==> src/rtl/user_au_hpf_pkg.sv <==
// Shared types, state encoding and the single-step HPF recurrence used by the HPF blocks.
// Revision: 1.0
`default_nettype none

package user_au_hpf_pkg;

  typedef logic signed [31:0] sample_t;
  typedef logic signed [63:0] acc_t;

  localparam int DECAY_SHIFT_DEFAULT = 11;

  typedef enum logic [1:0] {
    IDLE = 2'd0,
    CALC = 2'd1,
    OUT  = 2'd2
  } hpf_sched_state_e;

  // y = ((decay * (x - xp + 2*yp)) >>> shift) - yp, evaluated entirely in 64 bits
  function automatic acc_t hpf_step(
    input sample_t     x,
    input sample_t     xp,
    input sample_t     yp,
    input sample_t     decay,
    input int unsigned shift = DECAY_SHIFT_DEFAULT
  );
    acc_t diff;
    acc_t prod;
    diff = acc_t'(x) - acc_t'(xp) + (acc_t'(yp) <<< 1);
    prod = acc_t'(decay) * diff;
    return (prod >>> shift) - acc_t'(yp);
  endfunction

endpackage

`default_nettype wire

==> src/rtl/user_au_hpf_scheduler_if.sv <==
// Channel-side and mixer-side signals of the shared HPF scheduler.
// Optional USER_AU_HPF_SAT_EN adds the sticky saturation flag sat_o.
// Revision: 1.0
`default_nettype none

interface user_au_hpf_scheduler_if #(
  parameter int NUM_CH = 4
);
  import user_au_hpf_pkg::*;

  localparam int CH_W = $clog2(NUM_CH);

  sample_t             data_i [NUM_CH];
  logic [NUM_CH-1:0]   valid_i;
  logic [NUM_CH-1:0]   ready_o;
  sample_t             data_o;
  logic [CH_W-1:0]     ch_o;
  logic                valid_o;
  logic                ready_i;
  sample_t             decay_i;
  logic                clear_i;
`ifdef USER_AU_HPF_SAT_EN
  logic                sat_o;
`endif

  modport slave (
    input  data_i, valid_i, ready_i, decay_i, clear_i,
    output ready_o, data_o, ch_o, valid_o
`ifdef USER_AU_HPF_SAT_EN
    , output sat_o
`endif
  );

  modport master (
    output data_i, valid_i, ready_i, decay_i, clear_i,
    input  ready_o, data_o, ch_o, valid_o
`ifdef USER_AU_HPF_SAT_EN
    , input sat_o
`endif
  );

endinterface

`default_nettype wire

==> src/rtl/user_au_rr_arbiter.sv <==
// Combinational round-robin arbiter: grants the lowest requester at or above ptr, else wraps.
// Revision: 1.0
`default_nettype none

module user_au_rr_arbiter #(
  parameter int N = 4
) (
  input  logic [N-1:0]         req,
  input  logic [$clog2(N)-1:0] ptr,
  output logic [N-1:0]         gnt_onehot,
  output logic [$clog2(N)-1:0] gnt_idx
);

  logic [N-1:0] w_mask;
  logic [N-1:0] w_sel;

  assign w_mask     = req & ({N{1'b1}} << ptr);
  assign w_sel      = (|w_mask) ? w_mask : req;
  assign gnt_onehot = w_sel & (~w_sel + N'(1));

  always_comb begin
    gnt_idx = '0;
    // Walk downward so the lowest set bit is the last one written
    for (int i = N - 1; i >= 0; i--) begin
      if (w_sel[i]) gnt_idx = $clog2(N)'(i);
    end
  end

endmodule

`default_nettype wire

==> src/rtl/user_au_hpf_scheduler.sv <==
// Time-shares one high-pass-filter datapath across NUM_CH channels with round-robin grants.
// Define USER_AU_HPF_SAT_EN to saturate results to 32 bits and expose sticky sat_o.
// Revision: 1.0
`default_nettype none

module user_au_hpf_scheduler
  import user_au_hpf_pkg::*;
#(
  parameter int NUM_CH      = 4,
  parameter int DECAY_SHIFT = DECAY_SHIFT_DEFAULT
) (
  input  wire logic                clk_i,
  input  wire logic                rst_i,
  user_au_hpf_scheduler_if.slave   bus
);

  localparam int CH_W = $clog2(NUM_CH);

  hpf_sched_state_e   r_state;
  logic [CH_W-1:0]    r_ptr;
  logic [CH_W-1:0]    r_ch;
  sample_t            r_x;
  sample_t            r_decay;
  sample_t            r_y;
  logic               r_valid;
  sample_t            r_xp [NUM_CH];
  sample_t            r_yp [NUM_CH];

  logic [NUM_CH-1:0]  w_gnt_onehot;
  logic [CH_W-1:0]    w_gnt_idx;
  logic               w_any;
  sample_t            w_y;

  user_au_rr_arbiter #(
    .N (NUM_CH)
  ) u_arb (
    .req        (bus.valid_i),
    .ptr        (r_ptr),
    .gnt_onehot (w_gnt_onehot),
    .gnt_idx    (w_gnt_idx)
  );

  assign w_any = |w_gnt_onehot;

`ifdef USER_AU_HPF_SAT_EN
  localparam acc_t c_SAT_MAX = 64'sh0000_0000_7FFF_FFFF;
  localparam acc_t c_SAT_MIN = 64'shFFFF_FFFF_8000_0000;

  acc_t  w_acc;
  logic  w_clip_hi;
  logic  w_clip_lo;
  logic  r_sat;

  assign w_acc     = hpf_step(r_x, r_xp[r_ch], r_yp[r_ch], r_decay, DECAY_SHIFT);
  assign w_clip_hi = (w_acc > c_SAT_MAX);
  assign w_clip_lo = (w_acc < c_SAT_MIN);
  assign w_y       = w_clip_hi ? 32'sh7FFF_FFFF :
                     w_clip_lo ? 32'sh8000_0000 : sample_t'(w_acc);
  assign bus.sat_o = r_sat;
`else
  assign w_y = sample_t'(hpf_step(r_x, r_xp[r_ch], r_yp[r_ch], r_decay, DECAY_SHIFT));
`endif

  // Accept only in IDLE and never while reset is being applied
  assign bus.ready_o = (r_state == IDLE && !rst_i) ? w_gnt_onehot : '0;
  assign bus.valid_o = r_valid;
  assign bus.data_o  = r_y;
  assign bus.ch_o    = r_ch;

  always_ff @(posedge clk_i) begin
    if (rst_i) begin
      r_state <= IDLE;
      r_ptr   <= '0;
      r_ch    <= '0;
      r_x     <= '0;
      r_decay <= '0;
      r_y     <= '0;
      r_valid <= 1'b0;
      for (int k = 0; k < NUM_CH; k++) begin
        r_xp[k] <= '0;
        r_yp[k] <= '0;
      end
`ifdef USER_AU_HPF_SAT_EN
      r_sat   <= 1'b0;
`endif
    end else begin
      case (r_state)
        IDLE: begin
          if (w_any) begin
            r_x     <= bus.data_i[w_gnt_idx];
            r_ch    <= w_gnt_idx;
            r_decay <= bus.decay_i;
            r_state <= CALC;
          end
        end
        CALC: begin
          r_y     <= w_y;
          r_valid <= 1'b1;
          r_state <= OUT;
`ifdef USER_AU_HPF_SAT_EN
          if (w_clip_hi || w_clip_lo) r_sat <= 1'b1;
`endif
        end
        OUT: begin
          if (bus.ready_i) begin
            r_valid      <= 1'b0;
            r_xp[r_ch]   <= r_x;
            r_yp[r_ch]   <= r_y;
            r_ptr        <= (r_ch == CH_W'(NUM_CH - 1)) ? '0 : r_ch + 1'b1;
            r_state      <= IDLE;
          end
        end
        default: r_state <= IDLE;
      endcase

      // Placed after the FSM so a clear coinciding with the handshake wins
      if (bus.clear_i) begin
        for (int k = 0; k < NUM_CH; k++) begin
          r_xp[k] <= '0;
          r_yp[k] <= '0;
        end
`ifdef USER_AU_HPF_SAT_EN
        r_sat <= 1'b0;
`endif
      end
    end
  end

endmodule

`default_nettype wire

==> src/flat_wrapper.sv <==
// flat-port wrapper written by rule: the top's interface ports become plain ports
module user_au_hpf_scheduler_flat import user_au_hpf_pkg::*;
#(
  parameter int NUM_CH      = 4,
  parameter int DECAY_SHIFT = DECAY_SHIFT_DEFAULT
)
  (clk_i, rst_i, bus_data_i, bus_valid_i, bus_ready_i, bus_decay_i, bus_clear_i, bus_ready_o, bus_data_o, bus_ch_o, bus_valid_o);
  user_au_hpf_scheduler_if #(.NUM_CH(NUM_CH)) bus_i ();
  input  wire logic clk_i;
  input  wire logic rst_i;
  input wire logic [$bits(bus_i.data_i)-1:0] bus_data_i;
  input wire logic [$bits(bus_i.valid_i)-1:0] bus_valid_i;
  input wire logic [$bits(bus_i.ready_i)-1:0] bus_ready_i;
  input wire logic [$bits(bus_i.decay_i)-1:0] bus_decay_i;
  input wire logic [$bits(bus_i.clear_i)-1:0] bus_clear_i;
  output wire logic [$bits(bus_i.ready_o)-1:0] bus_ready_o;
  output wire logic [$bits(bus_i.data_o)-1:0] bus_data_o;
  output wire logic [$bits(bus_i.ch_o)-1:0] bus_ch_o;
  output wire logic [$bits(bus_i.valid_o)-1:0] bus_valid_o;
  assign bus_i.data_i = {>>{bus_data_i}};
  assign bus_i.valid_i = bus_valid_i;
  assign bus_i.ready_i = bus_ready_i;
  assign bus_i.decay_i = bus_decay_i;
  assign bus_i.clear_i = bus_clear_i;
  assign bus_ready_o = bus_i.ready_o;
  assign bus_data_o = bus_i.data_o;
  assign bus_ch_o = bus_i.ch_o;
  assign bus_valid_o = bus_i.valid_o;
  user_au_hpf_scheduler #(.NUM_CH(NUM_CH), .DECAY_SHIFT(DECAY_SHIFT)) u_core (.clk_i(clk_i), .rst_i(rst_i), .bus(bus_i));
endmodule
==> config.mk <==
export PLATFORM = asap7
export DESIGN_NAME = user_au_hpf_scheduler_flat
export DESIGN_NICKNAME = d
export VERILOG_FILES = /design/src/rtl/user_au_hpf_pkg.sv /design/src/rtl/user_au_hpf_scheduler_if.sv /design/src/rtl/user_au_rr_arbiter.sv /design/src/rtl/user_au_hpf_scheduler.sv /design/src/flat_wrapper.sv
export SDC_FILE = /design/constraint.sdc
export NUM_CORES = 2
export LEC_CHECK = 0
export ABC_CLOCK_PERIOD_IN_PS = 2080
export BUFFER_PORTS_ARGS = -buffer_cell BUFx2_ASAP7_75t_R
export CAP_MARGIN = 20
export CORE_MARGIN = 1.5
export CORE_UTILIZATION = 65
export CORNER = BC
export CTS_BUF_LIST = BUFx8_ASAP7_75t_R
export DETAILED_ROUTE_END_ITERATION = 6
export HOLD_SLACK_MARGIN = 10.0
export PLACE_DENSITY = 0.95
export SYNTH_ARGS = -nofsm -noshare
export SYNTH_HDL_FRONTEND = slang
export SYNTH_HIERARCHICAL = 1
export SYNTH_MINIMUM_KEEP_SIZE = 0
export SYNTH_SLANG_ARGS = --single-unit
export TNS_END_PERCENT = 1
==> constraint.sdc <==
# times in ps, capacitances in fF
create_clock -name clk_i -period 2080 [get_ports clk_i]
set_input_delay 416 -clock clk_i [delete_from_list [all_inputs] [get_ports clk_i]]
set_output_delay 416 -clock clk_i [all_outputs]
set_load 3 [all_outputs]
Yosys cells after proc, flatten, opt, wreduce, memory -nomap -nowiden
Memories as Yosys holds them, arrays and structs flattened. A register that Yosys moved wholly into a read port is not among the register bits.
Index checks and enable logic that the tools add are counted.
{"block": "op_classes", "n_addsub": 5, "n_mul": 1, "magnitude_cmp": 1, "n_eq_ne": 13, "shift": 1, "mux": 42, "n_bitwise": 36, "n_reduce_logical": 12}
{"cell": "$mux W32", "n": 12}
{"cell": "$bmux W32 S2", "n": 1}
{"cell": "$mul A32 B64 Y43", "n": 1}
{"cell": "$reduce_or A32 Y1", "n": 2}
{"cell": "$add A33 B33 Y34", "n": 1}
{"cell": "$sub A32 B32 Y33", "n": 1}
{"cell": "$sub A32 B32 Y32", "n": 1}
{"cell": "$mux W2", "n": 13}
{"cell": "$eq A2 B2 Y1 const B", "n": 10}
{"cell": "$and A1 B1 Y1", "n": 16}
{"cell": "$mux W1", "n": 12}
{"cell": "$and A4 B4 Y4", "n": 2}
{"cell": "$mux W4", "n": 2}
{"cell": "$not A1 Y1", "n": 8}
{"cell": "$or A1 B1 Y1", "n": 8}
{"cell": "$reduce_and A2 Y1", "n": 4}
{"cell": "$reduce_or A4 Y1", "n": 2}
{"cell": "$pmux W2 S3", "n": 1}
{"cell": "$add A4 B1 Y4 const B", "n": 1}
{"cell": "$not A4 Y4", "n": 1}
{"cell": "$shl A4 B2 Y4 const A", "n": 1}
{"cell": "$ge A3 B3 Y1 const B", "n": 1}
{"cell": "$not A2 Y3", "n": 1}
{"cell": "$add A2 B1 Y2 const B", "n": 1}
{"cell": "other kinds (8)", "n": 8}
{"block": "totals", "reg_bits": 103, "ram_bits": 256, "inputBits": 168, "output_inout_bits": 39, "elab_cells": 120, "n_memories": 2}
{"name": "u_core.r_xp", "depth": 4, "word_bits": 32, "rd": 1, "rd_ports_with_merged_regs": 1, "wr": 4, "line_no": "user_au_hpf_scheduler.sv:26", "text": "sample_t r_xp [NUM_CH];"}
{"name": "u_core.r_yp", "depth": 4, "word_bits": 32, "rd": 1, "rd_ports_with_merged_regs": 1, "wr": 4, "line_no": "user_au_hpf_scheduler.sv:27", "text": "sample_t r_yp [NUM_CH];"}

Depth between registers and ports, before layout
{"block": "depth", "depth_word": 12, "depth_mapped": 67, "mapped_depth_nobuf": 56}

Modules after synthesis
The synthesis kept the hierarchy.
{"mod": "user_au_hpf_scheduler", "instances": 1, "cells_each": 6331, "area_per_inst_um2": 709.638, "seq_area_each_um2": 105.268}
{"mod": "user_au_rr_arbiter", "instances": 1, "cells_each": 28, "area_per_inst_um2": 3.164, "seq_area_each_um2": 0.000}

Worst setup path before layout
No wires, ideal clock.
{"block": "synth_timing", "path_kind": "reg2reg", "startpoint": "register (tool-made name)", "endpoint": "register u_core.r_y[31] (netlist: u_core/bus.data_o[31])", "t_arrival_ps": 1558.1, "required_ps": 2064.9, "setup_slack_ps": 506.8, "path_stages_with_launch": 62, "synth_period_minus_slack_ps": 1573.2, "path_cell_list": "DFFHQNx1 -> BUFx6f -> BUFx2 -> BUFx2 -> BUFx2 -> BUFx2 -> BUFx2 -> BUFx2 -> BUFx2 -> BUFx2 -> BUFx2 -> AND2x2 -> AO21x1 -> OA21x2 -> FAx1 -> INVx1 -> AND2x2 -> OA211x2 -> [... 26 more ...] -> OA211x2 -> OR3x1 -> AND3x1 -> OR3x1 -> AND3x1 -> OR3x1 -> AND3x1 -> OR3x1 -> AND3x1 -> OR3x1 -> AO211x2 -> AO21x1 -> NAND3x1 -> AO21x1 -> AND3x1 -> OR3x1 -> AND3x1 -> OA21x2"}
{"item": "to (signal assigned)", "line_no": "user_au_hpf_scheduler.sv:97", "text": "r_y <= w_y;"}
{"item": "to (decl)", "line_no": "user_au_hpf_scheduler.sv:24", "text": "sample_t r_y;"}

==> key figures <==
Final layout
  – Share of layout cells above drive strength 1: 0.2856
  – Final Cell Area: 718.2 um2
  – Post-layout net count: 7113
  – Area Growth Syn to Fin: 0.7567%
  – Diode count: 0
  – Layout Utilization: 0.6587

Clock tree
  – Worst skew pair latency: 69 ps
  – Total clock sinks: 361
  – Root buf cell: BUFx8
  – Clk pin slew, worst setup/hold paths: 12 ps
  – Post-CTS resize count: 0
  – # hold bufs at CTS: 0
  – Clk buf depth: 3
  – CTS buffer count: 40
  – H-Tree Depth: 2
  – CTS tree: done
  – Postcts setup bufs: 0

Worst setup path
  – Critical path data required time: 2134 ps
  – CP Capture Type: flip-flop
  – Startpoint Class: flip-flop
  – CP peak stage delay: 129 ps
  – Cell mode on critical path: FAx1
  – Worst-path fanout max: 51
  – Critical-path top delay cell: FAx1
  – CP arrival: 1764 ps
  – CP Class: flip-flop to flip-flop

Route
  – Routed len/inst: 2.726 um
  – DR vias: 53206
  – Router iterations before antenna repair: 5
  – Total length of routed M4 wires: 3186 um
  – Vias per inst: 8.138
  – M3 wire len: 9266 um
  – Final WL: 17820 um
  – DR top layer: M7
  – DRT iter0 DRCs: 1431
  – Routed length on M2: 4152 um
  – Drc violations: 0
  – Post-route ant nets: 0

Synth
  – Ranking of synthesized cells by area: FAx1 21%, DFFHQNx1 15%, INVx1 8.6%, NOR2x1 7.0%, OAI21x1 5.5%
  – Synth area leader: FAx1
  – Average cell area after synthesis: 0.1121 um2
  – Mapped Cells: 6359
  – Post-synthesis cell type count: 52
  – Syn Nets: 7266
  – Synth top area share: 0.2116
  – Post-synthesis sequential area ratio: 0.1477
  – FF+latch count, synth: 361
  – Yosys warning total: 34
  – Async SR Flop Fraction: 0
  – Post-synth top flop: DFFHQNx1
  – Area of the mapped netlist: 712.8 um2

Timing
  – Fmax: 0.5846 GHz
  – Worst rel slew slack: 0.2764
  – Skew final: 5.413 ps
  – Fin crit period: 1711 ps
  – Setup TNS: 0 ps
  – RSZ-0062 raised after global routing: no
  – Final Hold Viols: 0
  – Worst hold slack: 43.13 ps
  – Slew Limit Fails: 0
  – Final setup viols: 0
  – Measured slew at the worst slew-check pin: 231.5 ps
  – Final period utilization: 0.8224

GRT
  – Number of global-route vias before repair: 51994
  – Total GRT Usage: 0.1621
  – Total gr overflow: 0
  – Largest net degree at the start of global routing: 140
  – First-pass GRT wire length: 27250 um

Place
  – DP HPWL: 13740 um
  – Placed inst area: 708.0 um2
  – RD Place Congestion: 0.6388
  – Port bufs: 206

Floorplan
  – Top-level port count: 207
  – Initial Utilization: 0.6537
  – Die X: 36.12 um
  – Core area: 0.001090 mm2
  – Die height: 36.12 um
  – # rows: 122
  – Die area: 0.001304 mm2

Worst hold path
  – Worst Hold Class: flip-flop to flip-flop

Outcome
  – Outcome: complete, no violations

Job
  – Max-Cap Viols: 0
[synth_stat cells (36+ instances only)]
cell	count
MAJx2	94
XNOR2x2	205
OAI21x1	334
OR2x2	404
OA21x2	107
AOI211x1	41
AND3x1	81
FAx1	739
NAND2x1	189
OA211x2	250
BUFx2	434
DFFHQNx1	361
AOI21x1	36
XOR2x2	125
OR3x1	372
AND2x2	221
NOR2x1	567
AO21x1	195
INVx1	1394
[layer usage]
| metal | track usage | vias up |
|---|---|---|
| M1 | - | 17678 |
| M2 | 0.3144 | 28695 |
| M3 | 0.3557 | 6004 |
| M4 | 0.05605 | 789 |
| M5 | 0.06153 | 34 |
| M6 | 0.001359 | 6 |
| M7 | 0.001355 | - |
[worst paths after layout]
kind | depth (start not counted) | slack [ps] | to | start
min reg2reg | 2 | 43 | u_core/r_xp[2][7] | u_core/r_xp[2][7]
max reg2reg | 48 | 369 | u_core/bus.data_o[30] | flip-flop
min | 2 | 43 | u_core/r_xp[2][7] | u_core/r_xp[2][7]
max | 48 | 369 | u_core/bus.data_o[30] | flip-flop
[logic make-up after synthesis]
group / synth area share
AO/OA/AOI/OAI: 0.1757
XOR/XNOR: 0.07621
adder cells (fa/ha/maj): 0.2289
buffers and inverters: 0.1321
flip-flops: 0.1477
AND/OR/NAND/NOR: 0.2393
[through the flow]
| stage | setup WS (ps) | cells |
|---|---|---|
| 2_1_floorplan | 506.8 | 6359 |
| 6_report | 369.4 | 6538 |
| 4_1_cts | 404.3 | 6538 |
| 3_5_place_dp | 415.2 | 6470 |
| 5_1_grt | 335.2 | 6538 |
| 3_3_place_gp | 453.6 | 6470 |
[layout by cell type (no fill, tap or decap), drive strengths merged, types with 125 or more instances in the layout]
cell type / instances
OR3: 373
XNOR2: 213
OAI21: 334
BUF: 299
AO21: 199
XOR2: 125
FA: 739
AND2: 221
NAND2: 192
INV: 1414
OR2: 404
DFFHQN: 361
OA211: 250
NOR2: 568
[state kept, by name, summed over array words and instances (netlist names), named ones only]
signal,cells
u_core/bus.ch_o,2
u_core/bus.valid_o,1
u_core/r_state,2
u_core/r_x,32
u_core/r_xp,128
u_core/r_yp,128
u_core/r_ptr,2
u_core/bus.data_o,32
u_core/r_decay,32
[area by class of cell]
| cell class | instances | area, um2 |
|---|---|---|
| Tap cell | 306 | 8.923 |
| Clock buffer | 52 | 9.098 |
| Inverter | 1399 | 61.35 |
| Multi-Input combinational cell | 4157 | 513.6 |
| Clock inverter | 16 | 1.123 |
| Timing Repair Buffer | 247 | 18.84 |
| Fill cell | 4322 | 372.2 |
| Sequential cell | 361 | 105.3 |
[worst max-delay path: cells and delay by family (launching register included)]
family                     cells  cell delay [ps]
adders and majority gates      9              483
xor gates and xnor gates       4              118
and+or+nand+nor               14              381
DFF                            1               94
buffers and inverters          8              238
AOI/OAI and AO/OA             13              339
Power is left out: the tool's default activity adds up to more than one toggle a clock period on the data nets, which glitch-free logic cannot reach.
